--- config.mk ---
export PLATFORM = asap7
export DESIGN_NAME = lfsr_rng
export DESIGN_NICKNAME = d
export VERILOG_FILES = /design/src/rtl/lfsr_rng.sv
export SDC_FILE = /design/constraint.sdc
export NUM_CORES = 1
export LEC_CHECK = 0
export ABC_AREA = 1
export BUFFER_PORTS_ARGS = -buffer_cell BUFx4_ASAP7_75t_R
export CAP_MARGIN = 5
export CORE_AREA = 3 3 13.9 14.1
export CORNER = WC
export DETAILED_ROUTE_END_ITERATION = 10
export DIE_AREA = 0 0 16.9 17.1
export PLACE_DENSITY = 0.65
export SYNTH_ARGS = -nofsm -noshare
export SYNTH_HDL_FRONTEND = slang
export SYNTH_SLANG_ARGS = --single-unit
--- constraint.sdc ---
# times in ps, capacitances in fF
create_clock -name clk_i -period 1410 [get_ports clk_i]
set_input_delay 211.5 -clock clk_i [delete_from_list [all_inputs] [get_ports clk_i]]
set_output_delay 211.5 -clock clk_i [all_outputs]
set_load 1 [all_outputs]
--- src/rtl/lfsr_rng.sv ---
// lfsr_rng: Fibonacci LFSR pseudo-random source with a bounded-draw port.
//
// The LFSR free-runs on en_i, can be seeded through load_i/load_val_i, and is
// prevented from locking up at zero. A requester can also ask for a uniform-ish
// value in [0, limit) over a valid/ready handshake. The value is found by masked
// rejection sampling with a bounded number of attempts and a fallback.
//
// Ports
//   clk_i         system clock, rising edge
//   preset_ni     synchronous active-low reset
//   en_i          free-run step enable (honoured in IDLE only)
//   load_i        load load_val_i into the state this edge (zero loads SEED)
//   load_val_i    seed value to load
//   state_o       current LFSR state
//   draw_req_i    draw request, sampled while draw_ready_o is high
//   draw_limit_i  exclusive upper bound of the draw; 0 means 2^OUT_W
//   draw_ready_o  high in IDLE
//   draw_valid_o  one-cycle pulse marking a fresh draw_val_o
//   draw_val_o    draw result, held until the next result
//   draw_tries_o  attempts used by the last draw (1..MAX_TRIES)
module lfsr_rng #(
    parameter int unsigned      WIDTH     = 16,
    parameter logic [WIDTH-1:0] TAPS      = 16'hB400,
    parameter logic [WIDTH-1:0] SEED      = 16'hACE1,
    parameter int unsigned      OUT_W     = 8,
    parameter int unsigned      MAX_TRIES = 4
) (
    input  logic             clk_i,
    input  logic             preset_ni,
    input  logic             en_i,
    input  logic             load_i,
    input  logic [WIDTH-1:0] load_val_i,
    output logic [WIDTH-1:0] state_o,
    input  logic             draw_req_i,
    input  logic [OUT_W-1:0] draw_limit_i,
    output logic             draw_ready_o,
    output logic             draw_valid_o,
    output logic [OUT_W-1:0] draw_val_o,
    output logic [2:0]       draw_tries_o
);

    // One extra bit so a limit of 2^OUT_W is representable.
    localparam int unsigned LIM_W = OUT_W + 1;

    typedef enum logic [0:0] {StIdle, StDraw} fsm_e;

    fsm_e             fsm_q, fsm_d;
    logic [WIDTH-1:0] state_q, state_d;
    logic [LIM_W-1:0] limit_q, limit_d;
    logic [OUT_W-1:0] mask_q, mask_d;
    logic [2:0]       tries_q, tries_d;
    logic [OUT_W-1:0] val_q, val_d;
    logic [2:0]       used_q, used_d;
    logic             valid_q, valid_d;

    logic [LIM_W-1:0] lim_in;
    logic [OUT_W-1:0] lim_m1;
    logic [OUT_W-1:0] mask_in;
    logic             fb;
    logic [WIDTH-1:0] state_step;
    logic [OUT_W-1:0] cand;
    logic             cand_ok;
    logic [OUT_W-1:0] fallback;
    logic             last_try;
    logic             step_en;

    // Mask is the smallest all-ones value covering L-1, i.e. 2^ceil(log2 L) - 1.
    always_comb begin
        lim_in  = (draw_limit_i == '0) ? (LIM_W'(1) << OUT_W) : {1'b0, draw_limit_i};
        lim_m1  = OUT_W'(lim_in - LIM_W'(1));
        mask_in = lim_m1;
        for (int k = 1; k < int'(OUT_W); k++) begin
            mask_in = mask_in | (lim_m1 >> k);
        end
    end

    assign fb         = ^(state_q & TAPS);
    assign state_step = {state_q[WIDTH-2:0], fb};

    // Candidate is taken from the pre-step state. Since M < 2L, c - L < L on fallback.
    assign cand     = state_q[OUT_W-1:0] & mask_q;
    assign cand_ok  = ({1'b0, cand} < limit_q);
    assign fallback = OUT_W'({1'b0, cand} - limit_q);
    assign last_try = (tries_q == 3'(MAX_TRIES));

    always_comb begin
        fsm_d   = fsm_q;
        limit_d = limit_q;
        mask_d  = mask_q;
        tries_d = tries_q;
        val_d   = val_q;
        used_d  = used_q;
        valid_d = 1'b0;
        step_en = 1'b0;

        unique case (fsm_q)
            StIdle: begin
                step_en = en_i;
                if (draw_req_i) begin
                    limit_d = lim_in;
                    mask_d  = mask_in;
                    tries_d = 3'd1;
                    fsm_d   = StDraw;
                end
            end
            StDraw: begin
                step_en = 1'b1;
                if (cand_ok || last_try) begin
                    val_d   = cand_ok ? cand : fallback;
                    used_d  = tries_q;
                    valid_d = 1'b1;
                    fsm_d   = StIdle;
                end else begin
                    tries_d = tries_q + 3'd1;
                end
            end
        endcase

        // Load beats stepping; a zero state (or zero load) falls back to SEED.
        state_d = state_q;
        if (load_i) begin
            state_d = (load_val_i == '0) ? SEED : load_val_i;
        end else if (state_q == '0) begin
            state_d = SEED;
        end else if (step_en) begin
            state_d = state_step;
        end
    end

    always_ff @(posedge clk_i) begin
        if (!preset_ni) begin
            fsm_q   <= StIdle;
            state_q <= SEED;
            limit_q <= '0;
            mask_q  <= '0;
            tries_q <= '0;
            val_q   <= '0;
            used_q  <= '0;
            valid_q <= 1'b0;
        end else begin
            fsm_q   <= fsm_d;
            state_q <= state_d;
            limit_q <= limit_d;
            mask_q  <= mask_d;
            tries_q <= tries_d;
            val_q   <= val_d;
            used_q  <= used_d;
            valid_q <= valid_d;
        end
    end

    assign state_o      = state_q;
    assign draw_ready_o = (fsm_q == StIdle);
    assign draw_valid_o = valid_q;
    assign draw_val_o   = val_q;
    assign draw_tries_o = used_q;

endmodule
# Word-level counts from Yosys, hierarchy flattened
# Cells that the tools add are included.
[totals] output_inout_bits=29 wordCells=48 register_bits=49 inputBits=29
[classes] n_reduce_logical=10 order_cmp=1 muxes=14 n_bitwise=9 addsub=3 n_eq_ne=3
[ops] cell="2-to-1 mux 16 bit" count=4
[ops] cell="zero test 16 bit" count=2
[ops] cell="XOR reduction 16 bit" count=1
[ops] cell="less-than comparator 8 x 9 -> 1 bit" count=1
[ops] cell="2-to-1 mux 9 bit" count=1
[ops] cell="bitwise AND 8 bit" count=1
[ops] cell="zero test 8 bit" count=1
[ops] cell="2-to-1 mux 8 bit" count=1
[ops] cell="OR 8 x 1 -> 8 bit" count=1
[ops] cell="OR 8 x 2 -> 8 bit" count=1
[ops] cell="OR 8 x 3 -> 8 bit" count=1
[ops] cell="OR 8 x 4 -> 8 bit" count=1
[ops] cell="OR 8 x 5 -> 8 bit" count=1
[ops] cell="OR 8 x 6 -> 8 bit" count=1
[ops] cell="OR 8 x 7 -> 8 bit" count=1
[ops] cell="AND reduction 2 bit" count=4
[ops] cell="subtractor 8 x 1 -> 8 bit, second input constant" count=1
[ops] cell="subtractor 8 bit" count=1
[ops] cell="2-to-1 mux 3 bit" count=2
[ops] cell="one-hot mux 3 bit (2 select lines)" count=1
[ops] cell="inequality test 2 bit, second input constant" count=2
[ops] cell="one-hot mux 1 bit (2 select lines)" count=2
[ops] cell="adder 3 x 1 -> 3 bit, second input constant" count=1
[ops] cell="equality test 3 bit, second input constant" count=1
[ops] cell="4 further kinds" count=6

# Longest topological paths before layout
# Gate-level depths: netlist of run 1.
[depth] depth_word=10 mapped_depth=11 mapped_depth_nobuf=11

# Worst setup path after synthesis of run 1
# No wires, ideal clock.
[synth_path] path_type="input to register" from="input load_i" to="register state_q[0] (netlist: state_o[0])" t_required_ps=1380.0 setup_ps=30.0 stages=7 t_arrival_ps=512.4 n_path_buf=3 path_slack_ps=867.7 cell_sequence="BUFx2 > NOR2x1 > NAND2x1 > BUFx2 > BUFx2 > OAI21x1 > OAI21x1"
[synth_between] elab_chain_cells=1 elab_cells_between_ends=2 cone_classes="1 x mux; 1 x reduce/logical"
[synth_lines] item="start: declaration" line_no="31" text="input logic load_i,"
[synth_lines] item="nonzero test 3 bit (no line) or 2-to-1 mux 16 bit (tied branches)"
[synth_lines] item="end signal: assignment" line_no="142" text="state_q <= state_d;"
[synth_lines] item="end: declaration" line_no="48" text="logic [WIDTH-1:0] state_q, state_d;"
# Parallel ways exist; a longest one is shown, timed or not.
# A chain may end at the register's enable or synchronous reset.

# Worst setup path in the final report of run 1
[layout_path] from="register state_q[7] (netlist: state_o[7])" to="register state_q[8] (netlist: state_o[8])"
[layout_between] elab_chain_cells=3 elab_cells_between_ends=5 cone_classes="3 x mux; 2 x reduce/logical"
[layout_lines] item="zero test 16 bit or 2-to-1 mux 16 bit (tied branches)" line_no="123, 125"
[layout_lines] item="2-to-1 mux 16 bit" line_no="123" text="end else if (state_q == '0) begin"
[layout_lines] item="2-to-1 mux 16 bit" line_no="121" text="if (load_i) begin"
# Parallel ways exist; a longest one is shown, timed or not. The select of a mux whose other input is x is not followed.

==> PnR_summary.wiki, run 1 <==
{| class="wikitable"
! Metric !! Value
|-
| Outcome || completed
|-
| Buf+Inv Stages, Crit Path || 1
|-
| Half-perimeter wire length after detailed placement || 827 um
|-
| Overall fraction of global-route tracks in use || 0.0410
|-
| Clk root buf || BUFx4
|-
| Number of post-CTS setup repair buffers || 0
|-
| Share of total power in the clock network || 0.279
|-
| Cell area reported after detailed placement || 52.8 um^2
|-
| Count of final hold-check violations || 0
|-
| Share of final-layout standard cells stronger than drive strength 1 || 0.359
|-
| Post-placement worst setup slack || 785 ps
|-
| Antenna diodes || 0
|-
| Core Footprint || ~120 um^2
|-
| Layout net count || 463
|-
| Critical Path Fanout Max || 19
|-
| Most frequent cells in the layout || 62 x BUFx4, 55 x INVx1, 49 x DFFHQNx1
|-
| Number of global-route vias before repair || 3043
|-
| Unrepaired setup endpoints after global routing || false
|-
| Number of vias after detailed routing || 3227
|-
| Power after layout || 0.0976 mW
|-
| TritonCTS Buffers || 5
|-
| Filler Cells Inserted || 612
|-
| Category of cells accounting for the largest share of critical-path delay || simple AND/OR/NAND/NOR gates
|-
| Number of I/O pins || 58
|-
| Total negative slack || 0 ps
|-
| Transition time at the pin with the least slew margin || 206 ps
|-
| CP peak stage delay || between 100 and 150 ps
|-
| Footprint of the multi-input gates || 27.7 um^2
|-
| Setup skew after layout || around 6.7 ps
|-
| Yosys top cell area share || 0.308
|-
| Max-cap violation count || 0
|-
| Routed via count divided by cell count || 6.28
|-
| Crit-path slowest cell || DFFHQNx1
|-
| Count of warnings emitted by yosys || 1
|-
| Area of the die || between 200 and 300 um^2
|-
| Synth Register Bits || 49
|-
| Post-layout min period || 568 ps
|-
| TritonCTS clock tree || done
|-
| Iteration-0 DRC count of the detailed router || 33
|-
| Number of buffer cells added on primary ports || 57
|-
| DIE HEIGHT || about 17 um
|-
| Sequential cell fraction of total power || 0.398
|-
| Standard-cell rows || 40
|-
| Post-route standard cell area excluding fillers || roughly 54 um^2
|-
| Slew HR || 0.355
|-
| Switching Share || 0.300
|-
| Average routed wire per standard cell || 1.92 um
|-
| Global-route wire length before repair || 1550 um
|-
| Post-Synthesis Cells || roughly 390
|-
| Worst IR Drop VDD || 0.000912 V
|-
| Number of buffers on the longest clock path || 2
|-
| Share of power burned in combinational logic || 0.323
|-
| Initial standard-cell utilization of the core || 0.395
|-
| Most frequent standard cell in the layout excluding fill and tap cells || BUFx4
|-
| Achievable Freq || 1.76 GHz
|-
| Area growth, synth to finish || 17.1%
|-
| Count of antenna-violating nets left after detailed routing || 0
|-
| Routability congestion estimate || about 0.53
|-
| Number of nets in the synthesized netlist || 422
|-
| CTS H-tree depth || 2
|-
| Register clock-pin slew on the reported worst setup and hold paths || 42 ps
|-
| Largest net degree at the start of global routing || 34
|-
| Static power due to leakage || 648 nW
|-
| Number of instances in the placed design || 506
|-
| Global route overflow || 0
|-
| Final setup margin || 842 ps
|-
| WP data arrival || 633 ps
|-
| Final-report setup violation count || 0
|-
| Iteration count of the initial detailed-routing pass || 4
|-
| Leading cell types by total area after synthesis || DFFHQNx1 31%, OAI21x1 8.6%, NAND2x1 7.7%, OA21x2 6.6%, NOR2x1 6.2%
|-
| Worst skew pair latency || 85 ps
|-
| Startpoint-to-endpoint class of the critical path || flop to flop
|-
| Non-filler instance count after layout || approximately 510
|-
| Average cell area after synthesis || roughly 0.12 um^2
|-
| Dominant cell type by count on the critical path || AND4x1
|-
| CP Data Required Time || 1475 ps
|-
| Kind of end point of the critical path || flop
|-
| Post-Synthesis Cell Area || 46.3 um^2
|-
| Proportion of synthesized chip area in sequential cells || 0.308
|-
| Cell accounting for the most synthesized area || DFFHQNx1
|-
| Residual DRC count || 0
|-
| Register area || ~14 um^2
|-
| Final Routed Wirelength || 985 um
|-
| Internal power component || around 0.068 mW
|-
| Post_cts resized || 0
|-
| Final critical-path share of the clock period || 0.403
|-
| # hold bufs at CTS || 0
|-
| CTS Sinks || 49
|-
| Cell breakdown of the critical path || AND4x1, AND4x1, NOR2x1, NAND2x1, BUFx2, OA211x2
|-
| Class of the most critical hold timing path || flop to flop
|-
| Die Width || between 15 and 20 um
|-
| Reported net switching power || 0.0293 mW
|-
| Power per cell area || around 1800 nW/um^2
|-
| Number of max-slew violations in the final report || 0
|-
| Kind of launch point of the worst setup path || flop
|-
| Post-synthesis cell type count || 29
|}
==> routing by layer <==
layer / routed length (um) / GRT usage
M7: 0 / 0
M6: 0 / 0
M5: 54 / 0.0192
M4: 91 / 0.0172
M3: 448 / 0.0762
M2: 391 / 0.0879
==> power groups by stage <==
stage / clock, mW / sequential (mW) / combinational (mW)
5_1_grt: 0.0282 / 0.0391 / 0.0334
3_5_place_dp: 0 / 0.0402 / 0.0319
3_3_place_gp: 0 / 0.0402 / 0.0316
6_report: 0.0272 / 0.0388 / 0.0315
4_1_cts: 0.0275 / 0.0389 / 0.0319
2_1_floorplan: 0 / 0.0396 / 0.0258
==> Yosys cell counts (all sizes together) <==
library cell  instances
INV                  58
DFFHQN               49
NAND2                42
NOR2                 40
OAI21                34
OA21                 30
BUF                  24
AND2                 18
AOI21                18
AO21                 13
OA211                13
AND3                 12
XOR2                 10
NAND3                 7
AND4                  5
OR3                   4
XNOR2                 4
OR4                   3
OR2                   2
AND5                  1
AOI221                1
FA                    1
MAJ                   1
NOR3                  1
OR5                   1
==> flip-flops by register name (all words and copies together), names as in the netlist <==
name          cells
draw_val_o        8
draw_valid_o      1
fsm_q             1
draw_tries_o      3
state_o          16
tries_q           3
limit_q           9
mask_q            8
==> final timing paths <==
path / startpoint / endpoint / slack, ps / cells after the start
setup reg to reg: state_o[7] / state_o[8] / 842 / 6
setup / recovery: state_o[7] / state_o[8] / 842 / 6
hold / removal: draw_tries_o[1] / draw_tries_o[1] / 76 / 1
hold reg to reg: draw_tries_o[1] / draw_tries_o[1] / 76 / 1
==> metrics by stage <==
stage               hold slack, ps   util
CTS                           76.7  0.463
finish                        75.6  0.463
global placement              76.1  0.450
floorplan                     74.1      -
detailed placement            76.8  0.450
global route                  79.7  0.463
==> final cells by class <==
| class | count | area share |
|---|---|---|
| inverter | 58 | 0.0476 |
| timing repair buffer | 58 | 0.109 |
| multi-input combinational | 261 | 0.511 |
| clock buffer | 8 | 0.0269 |
| sequential | 49 | 0.263 |
| tap | 80 | 0.0430 |
==> cell families (layout without fill, tap and decap cells) <==
| family | count (synthesis) | after routing | share of synthesized area |
|---|---|---|---|
| and+or+nand+nor | 136 | 136 | 0.284 |
| AOI/OAI and AO/OA | 109 | 109 | 0.259 |
| xor gates and xnor gates | 14 | 14 | 0.0485 |
| adders and majority gates | 2 | 2 | 0.00724 |
| DFF | 49 | 49 | 0.308 |
| buffers and inverters | 82 | 124 | 0.0935 |
No activity file was read; power rests on OpenSTA's default activity.
==> run 2: changes to the inputs <==
- PLACE_DENSITY: 0.65 -> 0.67
- clock period: 1410 -> 472 ps (I/O delays scaled with it)
==> PnR_summary.wiki, run 2 (synthesis gave the netlist of run 1 again) <==
{| class="wikitable"
! Metric !! Value
|-
| Outcome || completed
|-
| Power after layout || 0.273 mW
|-
| TritonCTS Buffers || 5
|-
| Global-route wire length before repair || around 1600 um
|-
| Max-cap violation count || 0
|-
| Detailed-routing wirelength on M2 || 403 um
|-
| CTS Sinks || 49
|-
| Area growth, synth to finish || 24.0%
|-
| Total negative slack || 0 ps
|-
| Footprint of the multi-input gates || 28.1 um^2
|-
| Static power due to leakage || 697 nW
|-
| Clk root buf || BUFx4
|-
| Internal power component || 0.184 mW
|-
| Highest layer used for signal routing || M5
|-
| Slew HR || 0.502
|-
| Final-report setup violation count || 0
|-
| Initial standard-cell utilization of the core || 0.395
|-
| WP data arrival || around 520 ps
|-
| Most frequent standard cell in the layout excluding fill and tap cells || BUFx4
|-
| Count of antenna-violating nets left after detailed routing || 0
|-
| Share of final-layout standard cells stronger than drive strength 1 || 0.435
|-
| Register clock-pin slew on the reported worst setup and hold paths || 40 ps
|-
| Routability congestion estimate || 0.567
|-
| Number of vias after detailed routing || 3404
|-
| Final Routed Wirelength || ~1000 um
|-
| Cell breakdown of the critical path || NOR2x1, XOR2x2, AO21x1, OAI21x1, AOI21x1, AOI21x1, BUFx3, NAND2x1, AOI21x1
|-
| Crit-path slowest cell || DFFHQNx1
|-
| Startpoint-to-endpoint class of the critical path || flop to flop
|-
| DIE HEIGHT || ~17 um
|-
| Critical Path Fanout Max || 6
|-
| Unrepaired setup endpoints after global routing || true
|-
| Buf+Inv Stages, Crit Path || 1
|-
| Count of final hold-check violations || 0
|-
| Overall fraction of global-route tracks in use || 0.0425
|-
| Power per cell area || 4760 nW/um^2
|-
| Number of buffers on the longest clock path || 2
|-
| CP peak stage delay || 93 ps
|-
| CTS H-tree depth || 2
|-
| Routed via count divided by cell count || 6.10
|-
| Final critical-path share of the clock period || 0.978
|-
| Class of the most critical hold timing path || input pin to flop
|-
| Share of power burned in combinational logic || 0.399
|-
| Post-route standard cell area excluding fillers || ~57 um^2
|-
| Average routed wire per standard cell || around 1.9 um
|-
| Layout net count || 509
|-
| Achievable Freq || ~2.2 GHz
|-
| Global route overflow || 0
|-
| Share of total power in the clock network || 0.183
|-
| Post-layout min period || ~460 ps
|-
| Sequential cell fraction of total power || 0.418
|-
| Final setup margin || 10.2 ps
|-
| Register area || 14.3 um^2
|-
| Reg2Reg Setup Slack || roughly 10 ps
|-
| Most frequent cells in the layout || 62 x BUFx4, 52 x INVx1, 49 x DFFHQNx1
|-
| Switching Share || 0.324
|-
| Transition time at the pin with the least slew margin || ~160 ps
|-
| Dominant cell type by count on the critical path || AOI21x1
|-
| Antenna diodes || 0
|-
| # hold bufs at CTS || 0
|-
| Worst IR Drop VDD || roughly 0.0018 V
|-
| Post-placement worst setup slack || 3.60 ps
|-
| Number of global-route vias before repair || roughly 3200
|-
| Number of I/O pins || 58
|-
| Reported net switching power || 0.0885 mW
|-
| Setup skew after layout || 6.30 ps
|-
| Iteration-0 DRC count of the detailed router || 65
|-
| Kind of end point of the critical path || flop
|-
| Number of buffer cells added on primary ports || 57
|-
| Core Footprint || 117 um^2
|-
| TritonCTS clock tree || done
|-
| Total M3 wirelength after detailed routing || 483 um
|-
| Category of cells accounting for the largest share of critical-path delay || compound AO/OA/AOI/OAI gates
|-
| Filler Cells Inserted || about 640
|-
| Worst skew pair latency || 83 ps
|-
| Residual DRC count || 0
|-
| Half-perimeter wire length after detailed placement || 876 um
|-
| Iteration count of the initial detailed-routing pass || 4
|-
| CP Data Required Time || 529 ps
|-
| Final hold slack || roughly 32 ps
|-
| Kind of launch point of the worst setup path || flop
|-
| Largest net degree at the start of global routing || 25
|-
| Area of the die || 289 um^2
|-
| Die Width || 16.9 um
|-
| Standard-cell rows || 40
|-
| Number of flip-flops under the largest register name || 16
|-
| Number of max-slew violations in the final report || 0
|-
| Routed wire length on M4 || 90 um
|-
| Cell area reported after detailed placement || about 55 um^2
|}
## run 2: changes by cell type in the layout (fill, tap and decap cells not counted)
cell,previous run,this run
BUFx2,2,41
BUFx3,0,5
INVx1,55,52
NAND2x1,41,38
NAND2x2,1,4
BUFx24,2,0
INVx2,3,5
NOR2x1,33,31
NOR2x2,7,9
AND2x2,18,17
AND2x4,0,1
BUFx10,0,1
BUFx6f,0,1
INVx3,0,1
## run 2: final cells by class
type | instances | share of cell area
clock buffers | 6 | 0.0124
inverters | 58 | 0.0460
multi-input cells | 261 | 0.489
flip-flops and latches | 49 | 0.249
well taps | 80 | 0.0406
repair buffers | 104 | 0.164
## run 2: timing repair
action                     in CTS  in global routing
setup endpoints to repair       1                 12
pin swaps                       1                 17
setup buffers                   1                 23
resized for setup               0                  9
## run 2: worst reg2reg max path, stage by stage (launching register included)
cell      delay (ps)
DFFHQNx1          93
NOR2x1            34
XOR2x2            56
AO21x1            50
OAI21x1           37
AOI21x1           50
AOI21x1           46
BUFx3             40
NAND2x1           13
AOI21x1           18
## run 2: power groups by stage
stage          combinational, mW  clock [mW]  sequential (mW)
2_1_floorplan             0.0774           0            0.118
3_5_place_dp               0.102           0            0.118
3_3_place_gp               0.101           0            0.118
6_report                   0.109      0.0501            0.114
4_1_cts                    0.102      0.0511            0.115
5_1_grt                    0.115      0.0536            0.115
## run 2: per-layer routing
metal  track usage  vias up
M1               -     1434
M5          0.0181        0
M6               0        0
M2          0.0939     1796
M4          0.0157       38
M3          0.0798      136
M7               0        -
## run 2: stage by stage
step                      utilization  cells
after floorplan                     -    392
after global placement          0.466    528
after detailed placement        0.466    528
after CTS                       0.473    535
after global routing            0.490    558
final                           0.490    558
## run 2: final timing paths
kind / cells after the start / start / end
worst min-delay path: 2 / draw_limit_i[3] / limit_q[3]
worst max register to register: 9 / state_o[4] / tries_q[2]
worst min register to register: 1 / draw_tries_o[0] / draw_tries_o[0]
worst max-delay path: 9 / state_o[4] / tries_q[2]
==> run 3: changes to the inputs <==
- CORE_AREA: 3 3 13.9 14.1 -> 3 3 13.4 14.6
- DIE_AREA: 0 0 16.9 17.1 -> 0 0 16.4 17.6
- PLACE_DENSITY: 0.67 -> 0.65
- clock period: 472 -> 580 ps (I/O delays scaled with it)
==> PnR_summary.wiki, run 3 (synthesis gave the netlist of run 1 again) <==
{| class="wikitable"
! Metric !! Value
|-
| Global-route wire length before repair || approximately 1600 um
|-
| Routed via count divided by cell count || 6.05
|-
| Initial standard-cell utilization of the core || 0.394
|-
| Final Routed Wirelength || around 990 um
|-
| Footprint of the multi-input gates || ~28 um^2
|-
| Residual DRC count || 0
|-
| Die Width || 16.4 um
|-
| Kind of end point of the critical path || flop
|-
| Count of final hold-check violations || 0
|-
| Core Util, Final || 0.463
|-
| # hold bufs at CTS || 0
|-
| CTS Sinks || 49
|-
| Power per cell area || 4140 nW/um^2
|-
| Final-report setup violation count || 0
|-
| WP data arrival || 584 ps
|-
| Area growth, synth to finish || 17.5%
|-
| Cell breakdown of the critical path || NOR2x2, INVx2, NAND2x1, NAND2x1, OR2x2, NOR2x1, OAI21x1, AOI21x1, AOI21x1, AND2x2, NOR2x1
|-
| Number of max-slew violations in the final report || 0
|-
| Most frequent cells in the layout || 62 x BUFx4, 55 x INVx1, 49 x DFFHQNx1
|-
| CP peak stage delay || 115 ps
|-
| Post-layout min period || roughly 520 ps
|-
| Final critical-path share of the clock period || 0.899
|-
| Iteration-0 DRC count of the detailed router || 79
|-
| Outcome || completed
|-
| Number of post-CTS setup repair buffers || 0
|-
| Worst skew pair latency || 85 ps
|-
| CTS H-tree depth || 2
|-
| Overall fraction of global-route tracks in use || 0.0422
|-
| Buf+Inv Stages, Crit Path || 1
|-
| Largest net degree at the start of global routing || 34
|-
| Count of antenna-violating nets left after detailed routing || 0
|-
| Area of the die || 289 um^2
|-
| Average routed wire per standard cell || 1.89 um
|-
| Routed wire length on M4 || 150 um
|-
| Number of flip-flops under the largest register name || 16
|-
| Category of cells accounting for the largest share of critical-path delay || simple AND/OR/NAND/NOR gates
|-
| Kind of launch point of the worst setup path || flop
|-
| Core Footprint || 118 um^2
|-
| Slew HR || 0.449
|-
| Critical Path Fanout Max || 7
|-
| CP Data Required Time || 643 ps
|-
| Number of vias after detailed routing || 3159
|-
| Most frequent standard cell in the layout excluding fill and tap cells || BUFx4
|-
| Number of buffer cells added on primary ports || 57
|-
| Register clock-pin slew on the reported worst setup and hold paths || 44 ps
|-
| Setup skew after layout || 6.47 ps
|-
| Max-cap violation count || 0
|-
| Transition time at the pin with the least slew margin || around 180 ps
|-
| Clk root buf || BUFx4
|-
| Detailed-routing wirelength on M2 || ~350 um
|-
| Total negative slack || 0 ps
|-
| Layout net count || roughly 470
|-
| Achievable Freq || 1.92 GHz
|-
| Class of the most critical hold timing path || input pin to flop
|-
| Crit-path slowest cell || DFFHQNx1
|-
| Antenna diodes || 0
|-
| Share of final-layout standard cells stronger than drive strength 1 || 0.365
|-
| Total M3 wirelength after detailed routing || between 400 and 500 um
|-
| Cell area reported after detailed placement || 53.3 um^2
|-
| Startpoint-to-endpoint class of the critical path || flop to flop
|-
| Global route overflow || 0
|-
| Iteration count of the initial detailed-routing pass || 4
|-
| Unrepaired setup endpoints after global routing || false
|-
| Register area || 14.3 um^2
|-
| DIE HEIGHT || 17.6 um
|-
| Worst IR Drop VDD || between 0.002 and 0.0025 V
|-
| Filler Cells Inserted || 625
|-
| Number of buffers on the longest clock path || 2
|-
| Routability congestion estimate || 0.529
|-
| TritonCTS Buffers || 5
|-
| Number of I/O pins || 58
|-
| Standard-cell rows || 42
|-
| Post-route standard cell area excluding fillers || 54.4 um^2
|-
| Number of global-route vias before repair || 3092
|-
| Static power due to leakage || 646 nW
|-
| Post_cts resized || 0
|-
| Half-perimeter wire length after detailed placement || 833 um
|-
| TritonCTS clock tree || done
|}
## run 3: cell count changes in the layout (fill, tap and decap cells not counted), sizes merged
cell / previous run / this run
BUF: 110 / 69
INV: 58 / 59
## run 3: worst paths after layout
kind | start | endpoint | slack [ps] | cells past startpoint
worst min-delay path | load_val_i[11] | state_o[11] | 42 | 3
worst max-delay path | state_o[7] | tries_q[1] | 59 | 11
worst min register to register | draw_val_o[2] | draw_val_o[2] | 76 | 1
worst max register to register | state_o[7] | tries_q[1] | 59 | 11
## run 3: final cells by class
class,instances,area share
clock inverters,1,0.00134
inverters,58,0.0474
multi-input cells,261,0.509
well taps,84,0.0450
flip-flops and latches,49,0.263
clock buffers,7,0.0196
repair buffers,62,0.115
## run 3: where the power goes
part | internal, mW | total, mW | leakage, nW | switching (mW)
registers | 0.0869 | 0.0938 | 140 | 0.00673
logic | 0.0375 | 0.0771 | 485 | 0.0390
clock network | 0.0288 | 0.0544 | 21.1 | 0.0256
## run 3: metrics by stage
stage / setup slack [ps] / hold slack (ps) / total power [mW] / instances
6_report: 58.5 / 42.0 / 0.225 / 522
5_1_grt: 26.9 / 37.3 / 0.234 / 522
4_1_cts: 54.6 / 39.7 / 0.228 / 522
3_5_place_dp: 62.1 / 77.2 / 0.175 / 514
3_3_place_gp: 71.8 / 76.4 / 0.175 / 514
2_1_floorplan: 88.8 / 74.1 / 0.158 / 392
## run 3: worst register-to-register path: stages (launching register included)
cell	delay, ps
DFFHQNx1	115
NOR2x2	29
INVx2	19
NAND2x1	23
NAND2x1	23
OR2x2	39
NOR2x1	28
OAI21x1	38
AOI21x1	70
AOI21x1	53
AND2x2	46
NOR2x1	16
## run 3: per-layer routing
layer	track usage	part of all wire	vias to the layer above
M1	-	-	1352
M2	0.0775	0.35	1661
M3	0.0817	0.46	121
M4	0.0355	0.15	25
M5	0.0119	0.038	0
M6	0	0	0
M7	0	0	-
